This design was run with a modified .lib file in place of the original IHP SG13G2 PDK's. Gate delays, capacitances and power were changed (see the excerpt below), so these are not the results of the original IHP SG13G2. The PDK's .lef, .gds and wire RC files are unchanged.

$ cat src/rtl/imem_loader_pkg.sv
// Shared loader definitions: datapath widths, FSM encodings and frame constants.

`ifndef SIZE_ADDR
`define SIZE_ADDR 24
`endif
`ifndef SIZE_DATA
`define SIZE_DATA 24
`endif
`ifndef HBIT_ADDR
`define HBIT_ADDR 23
`endif
`ifndef HBIT_DATA
`define HBIT_DATA 23
`endif

package imem_loader_pkg;

  // Every multi-byte field (address, count, data word) is three bytes, little-endian.
  localparam int unsigned BytesPerWord = 3;

  // FSM encodings, kept as plain constants so older blocks can share them.
  localparam logic [2:0] StIdle = 3'd0;
  localparam logic [2:0] StAddr = 3'd1;
  localparam logic [2:0] StLen  = 3'd2;
  localparam logic [2:0] StData = 3'd3;
  localparam logic [2:0] StCsum = 3'd4;
  localparam logic [2:0] StDone = 3'd5;
  localparam logic [2:0] StErr  = 3'd6;

endpackage

$ cat src/rtl/byte_packer.sv
// Assembles little-endian 3-byte fields from a byte stream.
// ow_last flags the byte that completes a field; ow_word is the completed field in that cycle.

module byte_packer
  import imem_loader_pkg::*;
(
  input  logic                iw_clk,
  input  logic                iw_rst_n,
  input  logic                iw_clr,
  input  logic                iw_byte_valid,
  input  logic [7:0]          iw_byte,
  output logic                ow_last,
  output logic [`HBIT_DATA:0] ow_word
);

  localparam logic [1:0] LastIdx = 2'(BytesPerWord - 1);

  logic [1:0]          idx_q;
  logic [`HBIT_DATA:0] sr_q;

  // Newest byte enters at the top, so after three bytes the first one sits in the LSBs.
  assign ow_word = {iw_byte, sr_q[`HBIT_DATA:8]};
  assign ow_last = iw_byte_valid && (idx_q == LastIdx);

  // Byte index and shift register advance on every field byte.
  always_ff @(posedge iw_clk or negedge iw_rst_n) begin
    if (!iw_rst_n) begin
      idx_q <= 2'd0;
      sr_q  <= '0;
    end else if (iw_clr) begin
      idx_q <= 2'd0;
    end else if (iw_byte_valid) begin
      idx_q <= ow_last ? 2'd0 : idx_q + 2'd1;
      sr_q  <= ow_word;
    end
  end

endmodule

$ cat src/rtl/imem_loader.sv
// Byte-stream instruction-memory loader: parses SYNC/address/count/words/checksum frames,
// writes each word into imem and holds the core in reset while a frame is in flight.

`ifndef SIZE_ADDR
`define SIZE_ADDR 24
`endif
`ifndef SIZE_DATA
`define SIZE_DATA 24
`endif
`ifndef HBIT_ADDR
`define HBIT_ADDR 23
`endif
`ifndef HBIT_DATA
`define HBIT_DATA 23
`endif

module imem_loader
  import imem_loader_pkg::*;
#(
  parameter logic [7:0] SYNC = 8'hA5
) (
  input  logic                iw_clk,
  input  logic                iw_rst_n,
  input  logic                iw_in_valid,
  input  logic [7:0]          iw_in_data,
  output logic                ow_in_ready,
  input  logic                iw_clr,
  output logic                ow_mem_we,
  output logic [`HBIT_ADDR:0] ow_mem_addr,
  output logic [`HBIT_DATA:0] ow_mem_wdata,
  output logic                ow_core_rst,
  output logic                ow_done,
  output logic                ow_error
);

  logic [2:0]          state_q, state_d;
  logic                mem_we_q;
  logic [`HBIT_ADDR:0] mem_addr_q;
  logic [`HBIT_DATA:0] mem_wdata_q;
  logic [`HBIT_ADDR:0] next_addr_q;
  logic [`HBIT_ADDR:0] remain_q;
  logic [7:0]          csum_q;

  logic                accept;
  logic                field_byte;
  logic                word_last;
  logic [`HBIT_DATA:0] word;

  // Ready in the parsing states, but not while a word is being written.
  assign ow_in_ready = (state_q == StIdle || state_q == StAddr || state_q == StLen ||
                        state_q == StData || state_q == StCsum) && !mem_we_q;
  assign accept      = iw_in_valid && ow_in_ready;
  assign field_byte  = accept && (state_q == StAddr || state_q == StLen || state_q == StData);

  byte_packer u_byte_packer (
    .iw_clk        (iw_clk),
    .iw_rst_n      (iw_rst_n),
    .iw_clr        (state_q == StIdle),
    .iw_byte_valid (field_byte),
    .iw_byte       (iw_in_data),
    .ow_last       (word_last),
    .ow_word       (word)
  );

  // Frame sequencing.
  always_comb begin
    state_d = state_q;
    case (state_q)
      StIdle: if (accept && iw_in_data == SYNC) state_d = StAddr;
      StAddr: if (word_last) state_d = StLen;
      StLen:  if (word_last) state_d = (word == '0) ? StCsum : StData;
      StData: if (word_last && remain_q == `SIZE_ADDR'(1)) state_d = StCsum;
      StCsum: if (accept) state_d = (iw_in_data == csum_q) ? StDone : StErr;
      StDone: state_d = StIdle;
      StErr:  if (iw_clr) state_d = StIdle;
      default: state_d = StIdle;
    endcase
  end

  // State register.
  always_ff @(posedge iw_clk or negedge iw_rst_n) begin
    if (!iw_rst_n) begin
      state_q <= StIdle;
    end else begin
      state_q <= state_d;
    end
  end

  // Header capture, running checksum, word count and the registered write port.
  always_ff @(posedge iw_clk or negedge iw_rst_n) begin
    if (!iw_rst_n) begin
      mem_we_q    <= 1'b0;
      mem_addr_q  <= '0;
      mem_wdata_q <= '0;
      next_addr_q <= '0;
      remain_q    <= '0;
      csum_q      <= 8'h00;
    end else begin
      mem_we_q <= 1'b0;
      // Any byte accepted in IDLE restarts the checksum; only SYNC leaves IDLE anyway.
      if (state_q == StIdle && accept) begin
        csum_q <= 8'h00;
      end else if (field_byte) begin
        csum_q <= csum_q ^ iw_in_data;
      end
      if (state_q == StAddr && word_last) begin
        next_addr_q <= word;
      end
      if (state_q == StLen && word_last) begin
        remain_q <= word;
      end
      if (state_q == StData && word_last) begin
        mem_we_q    <= 1'b1;
        mem_addr_q  <= next_addr_q;
        mem_wdata_q <= word;
        next_addr_q <= next_addr_q + `SIZE_ADDR'(1);
        remain_q    <= remain_q - `SIZE_ADDR'(1);
      end
    end
  end

  assign ow_mem_we    = mem_we_q;
  assign ow_mem_addr  = mem_addr_q;
  assign ow_mem_wdata = mem_wdata_q;
  assign ow_core_rst  = (state_q != StIdle);
  assign ow_done      = (state_q == StDone);
  assign ow_error     = (state_q == StErr);

endmodule

$ cat config.mk
export PLATFORM = ihp-sg13g2
export DESIGN_NAME = imem_loader
export DESIGN_NICKNAME = d
export VERILOG_FILES = /design/src/rtl/imem_loader_pkg.sv /design/src/rtl/byte_packer.sv /design/src/rtl/imem_loader.sv
export SDC_FILE = /design/constraint.sdc
export NUM_CORES = 1
export LEC_CHECK = 0
export ABC_AREA = 0
export BUFFER_PORTS_ARGS = -buffer_cell sg13g2_buf_2
export CAP_MARGIN = 30
export CORE_UTILIZATION = 59
export DETAILED_ROUTE_END_ITERATION = 8
export LIB_FILES = /design/modified/sg13g2_stdcell_typ_1p20V_25C.lib
export MAX_ROUTING_LAYER = Metal4
export PLACE_DENSITY = 0.82
export SYNTH_ARGS = -nofsm -noshare
export SYNTH_HDL_FRONTEND = slang
export SYNTH_SLANG_ARGS = --single-unit
$ cat constraint.sdc
create_clock -name iw_clk -period 1.9 [get_ports iw_clk]
set_input_delay 0.38 -clock iw_clk [delete_from_list [all_inputs] [get_ports iw_clk]]
set_output_delay 0.38 -clock iw_clk [all_outputs]
set_load 0.1 [all_outputs]
$ cat ihp-sg13g2_excerpts/config.mk
# Excerpt of ihp-sg13g2/config.mk
# The design's config.mk overrides what is set with ?=.
export DONT_USE_CELLS += \
sg13g2_lgcp_1 \
sg13g2_sighold \
sg13g2_slgcp_1 \
sg13g2_dfrbp_2
export IO_PLACER_V ?= Metal2
export IO_PLACER_H ?= Metal3
export CORE_MARGIN ?= 17.5
export PLACE_DENSITY ?= 0.65
export MIN_ROUTING_LAYER    ?= Metal2
export MAX_ROUTING_LAYER    ?= Metal5
$ cat ihp-sg13g2_excerpts/tech.lef
# Excerpt of ihp-sg13g2/lef/sg13g2_tech.lef
LAYER Metal2
  TYPE ROUTING ;
  DIRECTION VERTICAL ;
  PITCH 0.48 ;
  WIDTH 0.20 ;
END Metal2
LAYER Metal3
  TYPE ROUTING ;
  DIRECTION HORIZONTAL ;
  PITCH 0.42 ;
  WIDTH 0.20 ;
END Metal3
LAYER Metal4
  TYPE ROUTING ;
  DIRECTION VERTICAL ;
  PITCH 0.48 ;
  WIDTH 0.20 ;
END Metal4
LAYER Metal5
  TYPE ROUTING ;
  DIRECTION HORIZONTAL ;
  PITCH 0.42 ;
  WIDTH 0.20 ;
END Metal5
# Excerpt of ihp-sg13g2/lef/sg13g2_stdcell.lef
SITE CoreSite
  CLASS CORE ;
  SIZE 0.48 BY 3.78 ;
END CoreSite
$ cat ihp-sg13g2_excerpts/setRC.tcl
# Excerpt of ihp-sg13g2/setRC.tcl
# Resistance in kohm and capacitance in pF, per um of wire. Final timing uses extracted values instead.
set_layer_rc -layer Metal2 -resistance 2.53519E-03 -capacitance 1.69121E-04
set_layer_rc -layer Metal3 -resistance 1.54329E-03 -capacitance 1.82832E-04
set_layer_rc -layer Metal4 -resistance 6.31424E-04 -capacitance 1.66454E-04
set_layer_rc -layer Metal5 -resistance 6.84051E-04 -capacitance 8.57431E-05
set_wire_rc -signal -resistance 2.07259E-03 -capacitance 1.73072E-04
set_wire_rc -clock -resistance 2.48603E-03 -capacitance 1.44812E-04
$ cat ihp-sg13g2_excerpts/modified/cells.lib
/* modified .lib: these are not the original PDK's values */
/* Excerpt of the modified library that the flow read. It holds, for a selection of cell families,
   the type with the most total area after synthesis (run 1). Some cells of the worst setup path
   after synthesis (run 1) are included. Delay tables are given for some arcs of that path, cut to
   the rows and columns near its slews and loads. Further tables are examples, with their first few
   index points only. Other cells, attributes and tables are omitted. */
/* /design/modified/sg13g2_stdcell_typ_1p20V_25C.lib (modified) */
library (sg13g2_stdcell_typ_1p20V_25C) {
  delay_model : table_lookup;
  capacitive_load_unit (1,pf);
  leakage_power_unit : "1pW";
  time_unit : "1ns";
  voltage_unit : "1V";
  input_threshold_pct_fall : 50;
  input_threshold_pct_rise : 50;
  nom_voltage : 1.2;
  output_threshold_pct_fall : 50;
  output_threshold_pct_rise : 50;
  slew_lower_threshold_pct_fall : 20;
  slew_lower_threshold_pct_rise : 20;
  slew_upper_threshold_pct_fall : 80;
  slew_upper_threshold_pct_rise : 80;
  power_lut_template (POWER_7x7ds1) {
    variable_1 : input_transition_time;
    variable_2 : total_output_net_capacitance;
  }
  lu_table_template (TIMING_DELAY_7x7ds1) {
    variable_1 : input_net_transition;
    variable_2 : total_output_net_capacitance;
  }
  power_lut_template (passive_POWER_7x1ds1) {
    variable_1 : input_transition_time;
  }
  cell (sg13g2_a21oi_1) {
    area : 9.072;
    cell_leakage_power : 239.257;
    pin (Y) {
      direction : "output";
      function : "!((A1*A2)+B1)";
      max_capacitance : 0.3;
      timing () {
        related_pin : "A1";
        timing_sense : negative_unate;
        timing_type : combinational;
        cell_rise (TIMING_DELAY_7x7ds1) {
          index_1 ("0.0186, 0.0966");
          index_2 ("0.001, 0.0234, 0.039");
          values ( \
            "0.0337753, 0.128666, 0.19349", \
            "0.0523064, 0.152037, 0.217166" \
          );
        }
      }
    }
    pin (A1) {
      direction : "input";
      capacitance : 0.00253169;
    }
    pin (A2) {
      direction : "input";
      capacitance : 0.00256157;
    }
    pin (B1) {
      direction : "input";
      capacitance : 0.00241776;
    }
  }
  cell (sg13g2_and2_1) {
    area : 9.072;
    cell_leakage_power : 232.561;
    pin (X) {
      direction : "output";
      function : "(A*B)";
      max_capacitance : 0.3;
      timing () {
        related_pin : "A";
        timing_sense : positive_unate;
        timing_type : combinational;
        cell_rise (TIMING_DELAY_7x7ds1) {
          index_1 ("0.0186, 0.0966, 0.174");
          index_2 ("0.001, 0.0234");
          values ( \
            "0.0908276, 0.185062", \
            "0.134927, 0.230496", \
            "0.163867, 0.260567" \
          );
        }
      }
    }
    pin (A) {
      direction : "input";
      capacitance : 0.00292394;
    }
    pin (B) {
      direction : "input";
      capacitance : 0.00291654;
    }
  }
  cell (sg13g2_buf_1) {
    area : 7.2576;
    cell_leakage_power : 140.103;
    pin (X) {
      direction : "output";
      function : "A";
      max_capacitance : 0.3;
      timing () {
        related_pin : "A";
        timing_sense : positive_unate;
        timing_type : combinational;
        cell_fall (TIMING_DELAY_7x7ds1) {
          index_1 ("0.0186, 0.0966");
          index_2 ("0.0234, 0.039, 0.0648");
          values ( \
            "0.106812, 0.141346, 0.198166", \
            "0.140715, 0.175314, 0.23218" \
          );
        }
      }
    }
    pin (A) {
      direction : "input";
      capacitance : 0.00183335;
    }
  }
  cell (sg13g2_dfrbpq_1) {
    area : 48.9888;
    cell_leakage_power : 1434.55;
    pin (Q) {
      direction : "output";
      function : "IQ";
      max_capacitance : 0.3;
      timing () {
        related_pin : "CLK";
        timing_sense : non_unate;
        timing_type : rising_edge;
        cell_rise (TIMING_DELAY_7x7ds1) {
          index_1 ("0.0186, 0.0966");
          index_2 ("0.001, 0.0234");
          values ( \
            "0.131302, 0.186107", \
            "0.162862, 0.21815" \
          );
        }
      }
    }
    pin (CLK) {
      direction : "input";
      capacitance : 0.00299125;
      internal_power () {
        rise_power (passive_POWER_7x1ds1) {
          index_1 ("0.0186, 0.0966, 0.174");
          values ( \
            "0.010384, 0.0100209, 0.0100457" \
          );
        }
      }
    }
    pin (D) {
      direction : "input";
      capacitance : 0.00153319;
    }
    pin (RESET_B) {
      direction : "input";
      capacitance : 0.00549359;
    }
    ff (IQ,IQN) {
      clear : "RESET_B'";
      clocked_on : "CLK";
      next_state : "D";
    }
  }
  cell (sg13g2_inv_1) {
    area : 5.4432;
    cell_leakage_power : 162.548;
    pin (Y) {
      direction : "output";
      function : "!(A)";
      max_capacitance : 0.3;
      timing () {
        related_pin : "A";
        timing_sense : negative_unate;
        timing_type : combinational;
        cell_fall (TIMING_DELAY_7x7ds1) {
          index_1 ("0.0186, 0.0966, 0.174");
          index_2 ("0.001, 0.0234");
          values ( \
            "0.0167024, 0.0606045", \
            "0.0333347, 0.098994", \
            "0.0423417, 0.127592" \
          );
        }
      }
    }
    pin (A) {
      direction : "input";
      capacitance : 0.00246601;
    }
  }
  cell (sg13g2_mux2_1) {
    area : 18.144;
    cell_leakage_power : 610.921;
    pin (X) {
      direction : "output";
      function : "(!S*A0)+(S*A1)";
      max_capacitance : 0.3;
      timing () {
        related_pin : "A0";
        timing_sense : positive_unate;
        timing_type : combinational;
        cell_rise (TIMING_DELAY_7x7ds1) {
          index_1 ("0.0186, 0.0966");
          index_2 ("0.001, 0.0234, 0.039");
          values ( \
            "0.0575442, 0.108982, 0.141314", \
            "0.0834113, 0.135091, 0.167494" \
          );
        }
      }
      internal_power () {
        related_pin : "S";
        rise_power (POWER_7x7ds1) {
          index_1 ("0.0186, 0.0966, 0.174");
          index_2 ("0.001, 0.0234");
          values ( \
            "0.00889523, 0.00926822", \
            "0.00880572, 0.0091598", \
            "0.00877515, 0.00905984" \
          );
        }
      }
    }
    pin (A0) {
      direction : "input";
      capacitance : 0.00266933;
    }
    pin (A1) {
      direction : "input";
      capacitance : 0.00276923;
    }
    pin (S) {
      direction : "input";
      capacitance : 0.0048483;
    }
  }
  cell (sg13g2_nand2b_1) {
    area : 9.072;
    cell_leakage_power : 246.947;
    pin (Y) {
      direction : "output";
      function : "!(!A_N*B)";
      max_capacitance : 0.3;
      timing () {
        related_pin : "A_N";
        timing_sense : positive_unate;
        timing_type : combinational;
        cell_rise (TIMING_DELAY_7x7ds1) {
          index_1 ("0.0186, 0.0966");
          index_2 ("0.001, 0.0234, 0.039");
          values ( \
            "0.0666751, 0.150481, 0.206188", \
            "0.109365, 0.193901, 0.249847" \
          );
        }
      }
    }
    pin (A_N) {
      direction : "input";
      capacitance : 0.00239913;
    }
    pin (B) {
      direction : "input";
      capacitance : 0.00323715;
    }
  }
  cell (sg13g2_nor2_1) {
    area : 7.2576;
    cell_leakage_power : 117.751;
    pin (Y) {
      direction : "output";
      function : "!(A+B)";
      max_capacitance : 0.3;
    }
    pin (A) {
      direction : "input";
      capacitance : 0.00255417;
    }
    pin (B) {
      direction : "input";
      capacitance : 0.00245201;
    }
  }
  cell (sg13g2_nor3_1) {
    area : 9.072;
    pin (Y) {
      direction : "output";
      function : "!(A+B+C)";
      max_capacitance : 0.3;
      timing () {
        related_pin : "B";
        timing_sense : negative_unate;
        timing_type : combinational;
        cell_rise (TIMING_DELAY_7x7ds1) {
          index_1 ("0.0186, 0.0966, 0.174");
          index_2 ("0.0648, 0.108");
          values ( \
            "0.663751, 1.05991", \
            "0.695058, 1.09193", \
            "0.723111, 1.12005" \
          );
        }
      }
    }
    pin (A) {
      direction : "input";
      capacitance : 0.00252922;
    }
    pin (B) {
      direction : "input";
      capacitance : 0.0025387;
    }
    pin (C) {
      direction : "input";
      capacitance : 0.00243496;
    }
  }
  cell (sg13g2_o21ai_1) {
    area : 9.072;
    cell_leakage_power : 173.497;
    pin (Y) {
      direction : "output";
      function : "!((A1+A2)*B1)";
      max_capacitance : 0.3;
      timing () {
        related_pin : "A1";
        timing_sense : negative_unate;
        timing_type : combinational;
        cell_rise (TIMING_DELAY_7x7ds1) {
          index_1 ("0.0186, 0.0966, 0.174");
          index_2 ("0.001, 0.0234");
          values ( \
            "0.0554784, 0.18561", \
            "0.0791391, 0.212507", \
            "0.0945237, 0.235525" \
          );
        }
      }
      internal_power () {
        related_pin : "B1";
        rise_power (POWER_7x7ds1) {
          index_1 ("0.0186, 0.0966");
          index_2 ("0.001, 0.0234");
          values ( \
            "0.00246838, 0.00321691", \
            "0.00224484, 0.0028729" \
          );
        }
      }
    }
    pin (A1) {
      direction : "input";
      capacitance : 0.00370871;
    }
    pin (A2) {
      direction : "input";
      capacitance : 0.00367466;
    }
    pin (B1) {
      direction : "input";
      capacitance : 0.00353059;
    }
  }
  cell (sg13g2_or4_1) {
    area : 14.5152;
    cell_leakage_power : 343.782;
    pin (X) {
      direction : "output";
      function : "(A+B+C+D)";
      max_capacitance : 0.3;
      timing () {
        related_pin : "A";
        timing_sense : positive_unate;
        timing_type : combinational;
        cell_rise (TIMING_DELAY_7x7ds1) {
          index_1 ("0.0186, 0.0966, 0.174");
          index_2 ("0.001, 0.0234, 0.039");
          values ( \
            "0.0857885, 0.174233, 0.230348", \
            "0.1405, 0.22875, 0.284884", \
            "0.178307, 0.268125, 0.324054" \
          );
        }
      }
    }
    pin (A) {
      direction : "input";
      capacitance : 0.00258785;
    }
    pin (B) {
      direction : "input";
      capacitance : 0.00249715;
    }
    pin (C) {
      direction : "input";
      capacitance : 0.00246439;
    }
    pin (D) {
      direction : "input";
      capacitance : 0.00238229;
    }
  }
  cell (sg13g2_xnor2_1) {
    area : 14.5152;
    cell_leakage_power : 290.203;
    pin (Y) {
      direction : "output";
      function : "!(A^B)";
      max_capacitance : 0.3;
      timing () {
        related_pin : "A";
        timing_sense : non_unate;
        timing_type : combinational;
        cell_rise (TIMING_DELAY_7x7ds1) {
          index_1 ("0.0186, 0.0966");
          index_2 ("0.001, 0.0234, 0.039");
          values ( \
            "0.0451488, 0.154724, 0.229368", \
            "0.0680084, 0.181424, 0.25637" \
          );
        }
      }
    }
    pin (A) {
      direction : "input";
      capacitance : 0.00483474;
    }
    pin (B) {
      direction : "input";
      capacitance : 0.00437595;
    }
  }
}
(results with the modified .lib)
Cells and area after synthesis (run 1), for the excerpt's cell types
Instances and area: dfrbpq_1 (count 126, total area 6172.6 um2); mux2_1 (count 59, total area 1070.5 um2); o21ai_1 (count 94, total area 852.8 um2); buf_1 (count 49, total area 355.6 um2); a21oi_1 (count 39, total area 353.8 um2); nand2b_1 (count 36, total area 326.6 um2); nor2_1 (count 42, total area 304.8 um2); nor3_1 (count 17, total area 154.2 um2); inv_1 (count 17, total area 92.5 um2); and2_1 (count 9, total area 81.6 um2); or4_1 (count 5, total area 72.6 um2); xnor2_1 (count 1, total area 14.5 um2); other types (21) (count 182, total area 2000.1 um2); all cells (count 676, total area 11852.3 um2).

Cell delays on the worst setup path before layout (run 1)
No wires, ideal clock.

Path kind: reg2out. Launch clock arrival: 0.0000 ns.

Arcs: dfrbpq_1 (timing arc CLK to Q, transitions rise to rise, input slew 0.0000 ns, fanout 1, load capacitance 0.0031 pF, arc delay 0.1290 ns); buf_4 (timing arc A to X, transitions rise to rise, input slew 0.0213 ns, fanout 9, load capacitance 0.0252 pF, arc delay 0.0912 ns); inv_1 (timing arc A to Y, transitions rise to fall, input slew 0.0418 ns, fanout 7, load capacitance 0.0191 pF, arc delay 0.0624 ns); buf_1 (timing arc A to X, transitions fall to fall, input slew 0.0562 ns, fanout 10, load capacitance 0.0280 pF, arc delay 0.1334 ns); nor3_1 (timing arc B to Y, transitions fall to rise, input slew 0.0928 ns, fanout 1, load capacitance 0.1000 pF, arc delay 1.0169 ns).

Arrival: 1.4328 ns. Data required time: 1.5200 ns. Path slack: 0.0872 ns.

(results with the modified .lib)
==> metrics, run 1 <==
status=finished with violations; failing checks=max-fanout violations; Hold Crit Start=ow_mem_addr[12]; Slew Viols, Final=0; Max clock buf depth=3; root buffer cell=buf_8; cts hold-fix bufs=0; fin nets=812; maximum clock rate=about 590 MHz; arrival time at the worst endpoint=1.30 ns; Die ar.=~31,000 um2; I/O pins=65; Worst setup startpoint=state_q[1]; Avg Vias per Cell=7.19; Syn-to-layout area delta=17.0%; post-cts resize count=0; largest net degree at the start of global routing=17; Clock Pin Slew Worst Setup and Hold Paths=roughly 0.03 ns; highest routed layer=Metal4; P_leak=790 nW; synthesized net count=688; #FFs+latches synth=126; most used standard cell by instance count after synthesis=dfrbpq_1; GRT Overall Usage=between 10% and 20%; Starting Density=60.1%; worst slew pin tran=0.402 ns; max-cap violation count=0; pre-CTS WS=~0.31 ns; dpl hpwl=17,300 um; Final setup viols=0; routed vias=5,755; placed insts=749; RSZ-0062 raised after global routing=false; Worst Hold End=ow_mem_addr[12]; max-fanout violation count=1; worst vdd ir=approximately 7 mV; Seq/Total Area, Yosys=between 50 and 60%; TritonCTS clock tree=built; R2R Path Start=next_addr_q[0]; r2r setup slk=0.28 ns; Cell Count, Final, Fillers Out=800; Buffers on Ports=64; ANT cells=0; fin crit share=88.6%; Metal4 wire length=1680 um; register cell area after layout=between 6000 and 7000 um2; die width=177 um; CP Capture Type=primary output; CTS buffer count=49; first-pass GRT wire length=39,400 um; Filler cells=855; grt ovf=0; syn avg cell area=17.5 um2; worst-skew pair later-pin latency=0.33 ns; Site Rows=37; area leader, netlist=dfrbpq_1; Hold Fails Final Rpt=0; Multi-input gate area=4880 um2; Worst Skew=0.00873 ns; total power=roughly 9 mW; post-detailed-route count of antenna-violating nets=0; Main synth FF type=dfrbpq_1; Setup TNS=0 ns; DRT Metal2 WL=12,800 um; Hold Path Cell Cnt=1; largest cells by area after synthesis=dfrbpq_1 52%, mux2_1 9.0%, o21ai_1 7.2%; CTS H-tree depth=5; Post-Synthesis Cells=676; GPL Wtd Cong=0.603; Reg2Reg Depth=7; Metal3 routed WL=10,400 um; Final min period=1.68 ns; die height=177 um; Well Taps=0; layout cell share with drive strength beyond 1=16.9%; Syn Std Cell Area=~12,000 um2; commonest cells in the netlist=126 x dfrbpq_1, 94 x o21ai_1, 59 x mux2_1; Worst Path Max Fanout=8; antenna violations before repair=0; drt wl/cell=approximately 31 um; setup ws final=about 0.22 ns; critical path class=register to primary output; post-CTS setup buffers=0; Yosys Warn Count=1; initial DRC count=494; DRT Wirelength=24,900 um; drt first pass iters=5; vias in the first global route=about 5.7k; CTS Sinks=approximately 130; DRC violations left=0; Setup crit start kind=register; HP Class=register to register; PD cells=658 nW/um2; max_slew headroom=84.0%; Crit path required time=roughly 1.5 ns; Synth cell types=33; top cell type's share of synthesized area=52.1%; core region area=19,700 um2; R2R Path End=next_addr_q[15]
==> registers in the layout, summed over array words and instances (netlist names) <==
signal               count
next_addr_q             24
ow_mem_addr             24
ow_mem_wdata            24
remain_q                24
u_byte_packer.sr_q      16
csum_q                   8
state_q                  3
u_byte_packer.idx_q      2
ow_mem_we                1
==> layer usage <==
metal,up-vias,global-route usage (%)
Metal3,268,15.9
Metal1,2740,-
Metal5,-,-
Metal4,0,0.536
Metal2,2747,28.7
==> how the worst max path moves through the flow <==
stage	to	slack, ns	depth (start not counted)
2_1_floorplan	ow_error	0.09	4
3_3_place_gp	ow_mem_wdata[16]	0.36	7
3_5_place_dp	next_addr_q[22]	0.31	6
4_1_cts	ow_core_rst	0.24	4
5_1_grt	ow_core_rst	0.12	4
6_report	ow_core_rst	0.22	4
==> through the flow <==
step	hold slack, ns	utilization [%]	area (um2)
global placement	0.243	62.5	12300
finish	0.248	70.3	13900
detailed placement	0.244	62.5	12300
CTS	0.242	70.3	13900
floorplan	0.220	-	11900
global route	0.238	70.3	13900
==> logic make-up (layout without fill, tap and decap cells) <==
family / Yosys count / in the layout / synth area share [%]
compound gates: 173 / 173 / 14.1
xor+xnor: 1 / 1 / 0.122
buf+inv: 90 / 214 / 6.78
flops: 126 / 126 / 52.1
mux: 59 / 59 / 9.03
simple gates: 227 / 227 / 17.9
==> power by group <==
part	internal (mW)	switching, mW
Combinational	0.132	0.140
Sequential	3.46	0.115
Clock	4.31	0.964
==> final cells by class <==
cell class | count | area share, %
clock buffers | 51 | 11.1
repair buffers | 146 | 8.58
multi-input cells | 460 | 35.2
inverters | 17 | 0.667
flip-flops and latches | 126 | 44.5
==> worst max-delay path: stages (launching register included) <==
cell      delay (ns)
dfrbpq_1        0.15
buf_1           0.14
nor2_1          0.29
nand2_1         0.17
buf_2           0.22
==> cell usage in the layout, fill, tap and decap left out, types with 5 or more instances in the layout <==
master      n
a21oi_1    39
a221oi_1    6
a22oi_1    30
and2_1      9
buf_1      74
buf_16     16
buf_2      72
buf_8      33
dfrbpq_1  126
inv_1      17
mux2_1     59
nand2_1    41
nand2b_1   36
nand3_1    26
nand4_1    13
nor2_1     42
nor2b_1     8
nor3_1     17
nor4_1      8
nor4_2      6
o21ai_1    94
or4_1       5
Note: power is estimated with default switching activity, not from simulation.
==> run 2: changes to the inputs <==
- CELL_PAD_IN_SITES_DETAIL_PLACEMENT: unset -> 0
- CELL_PAD_IN_SITES_GLOBAL_PLACEMENT: unset -> 1
- CORE_UTILIZATION: 59 -> 48
- PLACE_DENSITY: 0.82 -> unset
- PLACE_DENSITY_LB_ADDON: unset -> 0.1
(results with the modified .lib)
==> run 2 against run 1 <==
The flow still finishes with violations (max-fanout violations); cell area rose by 0.64%; final cell count up 1.6%; non-clock buffer count up 13; sequential share of layout area shrank 0.28 points; core utilization fell by 13 points; combinational power is 1% higher; fmax decreased by 3.4%; global-route usage decreased by 2.5 points; clock-buffer cell count unchanged; sequential cell count unchanged; worst hold slack got worse by 0.00085 ns; clock power decreased by 0.8%; critical endpoint unchanged.
==> metrics, run 2 (synthesis gave the netlist of run 1 again) <==
Final setup viols=0 (unchanged); cts hold-fix bufs=0 (unchanged); Worst Path Max Fanout=8 (unchanged); fin crit share=91.8% (was 88.6%); status=finished with violations (unchanged); Setup crit start kind=register (unchanged); vias in the first global route=5,531 (was 5,701); dpl hpwl=17,900 um (was 17,300 um); internal power=7.91 mW (about the same); GPL Wtd Cong=0.598 (was 0.603); max-cap violation count=0 (unchanged); DRT Metal2 WL=12,700 um (was 12,800 um); fin nets=825 (was 812); combinational share of power=3.0% (about the same); Metal4 wire length=887 um (was 1680 um); worst-skew pair later-pin latency=0.34 ns (was 0.33 ns); most common cell after layout, fill and taps aside=dfrbpq_1 (unchanged); failing checks=max-fanout violations (unchanged); Max clock buf depth=3 (unchanged); worst slew pin tran=0.388 ns (was 0.402 ns); Sw Share=13.1% (was 13.4%); CTS H-tree depth=5 (unchanged); Slew Viols, Final=0 (unchanged); post-cts resize count=0 (unchanged); routed vias=5,461 (was 5,755); Die ar.=36,900 um2 (was 31,200 um2); root buffer cell=buf_8 (unchanged); drt first pass iters=5 (unchanged); Worst Skew=0.00767 ns (was 0.00873 ns); Well Taps=0 (unchanged); CP Capture Type=primary output (unchanged); DRC violations left=0 (unchanged); TritonCTS clock tree=built (unchanged); worst vdd ir=12.8 mV (was 6.86 mV); CTS Sinks=126 (unchanged); Syn-to-layout area delta=17.7% (was 17.0%); Site Rows=41 (was 37); power share of the sequential group=39.4% (was 39.2%); Avg Vias per Cell=6.72 (was 7.19); Metal3 routed WL=11,000 um (was 10,400 um); core region area=24,300 um2 (was 19,700 um2); HP Class=register to register (unchanged); die width=192 um (was 177 um); CTS buffer count=49 (unchanged); DRT Wirelength=24,600 um (was 24,900 um); I/O pins=65 (unchanged); Buffers on Ports=64 (unchanged); commonest cells after routing, fill and taps aside=126 x dfrbpq_1, 94 x o21ai_1, 90 x buf_1 (was 126 x dfrbpq_1, 94 x o21ai_1, 74 x buf_1); Crit path required time=1.52 ns (about the same); max_slew headroom=84.5% (was 84.0%); arrival time at the worst endpoint=1.36 ns (was 1.30 ns); drt wl/cell=30.3 um (was 31.1 um); max-fanout violation count=1 (unchanged); ANT cells=0 (unchanged); maximum clock rate=574 MHz (was 594 MHz); post-CTS setup buffers=0 (unchanged); first-pass GRT wire length=38,400 um (was 39,400 um); grt ovf=0 (unchanged); Hold Fails Final Rpt=0 (unchanged); GRT Overall Usage=12.6% (was 15.1%); Hold WS=0.247 ns (was 0.248 ns); Filler cells=1,278 (was 855); largest net degree at the start of global routing=17 (unchanged); post-detailed-route count of antenna-violating nets=0 (unchanged); Clock Power Share=57.5% (was 57.8%); layout cell share with drive strength beyond 1=16.2% (was 16.9%); Clock Pin Slew Worst Setup and Hold Paths=0.02 ns (was 0.03 ns); Final min period=1.74 ns (was 1.68 ns); antenna violations before repair=0 (unchanged); P_leak=1180 nW (was 790 nW); die height=192 um (was 177 um); critical path class=register to primary output (unchanged); PD cells=653 nW/um2 (was 658 nW/um2); RSZ-0062 raised after global routing=false (unchanged); initial DRC count=327 (was 494); Starting Density=48.9% (was 60.1%); Switch Pwr=1.20 mW (was 1.22 mW); Setup TNS=0 ns (unchanged)
## run 2: cell count changes in the layout (fill, tap and decap cells not counted), sizes merged
cell,change
buf,+13
## run 2: path summary, 6_finish.rpt
kind | startpoint | endpoint | slack (ns) | cells past startpoint
max in group asynchronous | iw_rst_n | remain_q[9] | 1.05 | 3
hold / removal | next_addr_q[10] | next_addr_q[10] | 0.25 | 2
hold reg to reg | next_addr_q[10] | next_addr_q[10] | 0.25 | 2
setup reg to reg | next_addr_q[1] | next_addr_q[22] | 0.27 | 7
min in group asynchronous | iw_rst_n | csum_q[5] | 0.29 | 1
setup / recovery | state_q[1] | ow_core_rst | 0.16 | 4
## run 2: layer usage
layer	vias to the layer above	track usage (%)	part of all wire [%]
Metal5	-	-	0
Metal4	0	0.145	3.6
Metal3	155	14.8	45
Metal2	2530	22.2	52
Metal1	2776	-	-
## run 2: area by class of cell
cell class                      count  area (um2)  area share, %
Multi-Input combinational cell    460        4880           34.9
Clock buffer                       51        1530           11.0
Timing Repair Buffer              159        1280           9.17
Inverter                           17        92.5          0.663
Sequential cell                   126        6170           44.2
## run 2: metrics by stage
| step | area (um2) | utilization, % | cells | worst slack, ns | total power [mW] |
|---|---|---|---|---|---|
| finish | 14000 | 57.5 | 813 | 0.157 | 9.11 |
| global route | 14000 | 57.5 | 813 | 0.0374 | 9.31 |
| CTS | 14000 | 57.5 | 813 | 0.145 | 9.14 |
| detailed placement | 12400 | 51.2 | 762 | 0.234 | 3.89 |
| global placement | 12400 | 51.2 | 762 | 0.253 | 3.89 |
| floorplan | 11900 | - | 676 | 0.0872 | 3.75 |
## run 2: power groups by stage
stage,sequential [mW],combinational (mW),clock [mW]
finish,3.59,0.276,5.24
global route,3.61,0.301,5.40
CTS,3.60,0.277,5.26
detailed placement,3.62,0.275,0
global placement,3.62,0.275,0
floorplan,3.51,0.234,0
## run 2: critical path: stages, from the launching register on
cell and delay, ns:
dfrbpq_1 0.20, buf_1 0.16, nor2_1 0.31, nand2_1 0.14, buf_2 0.22
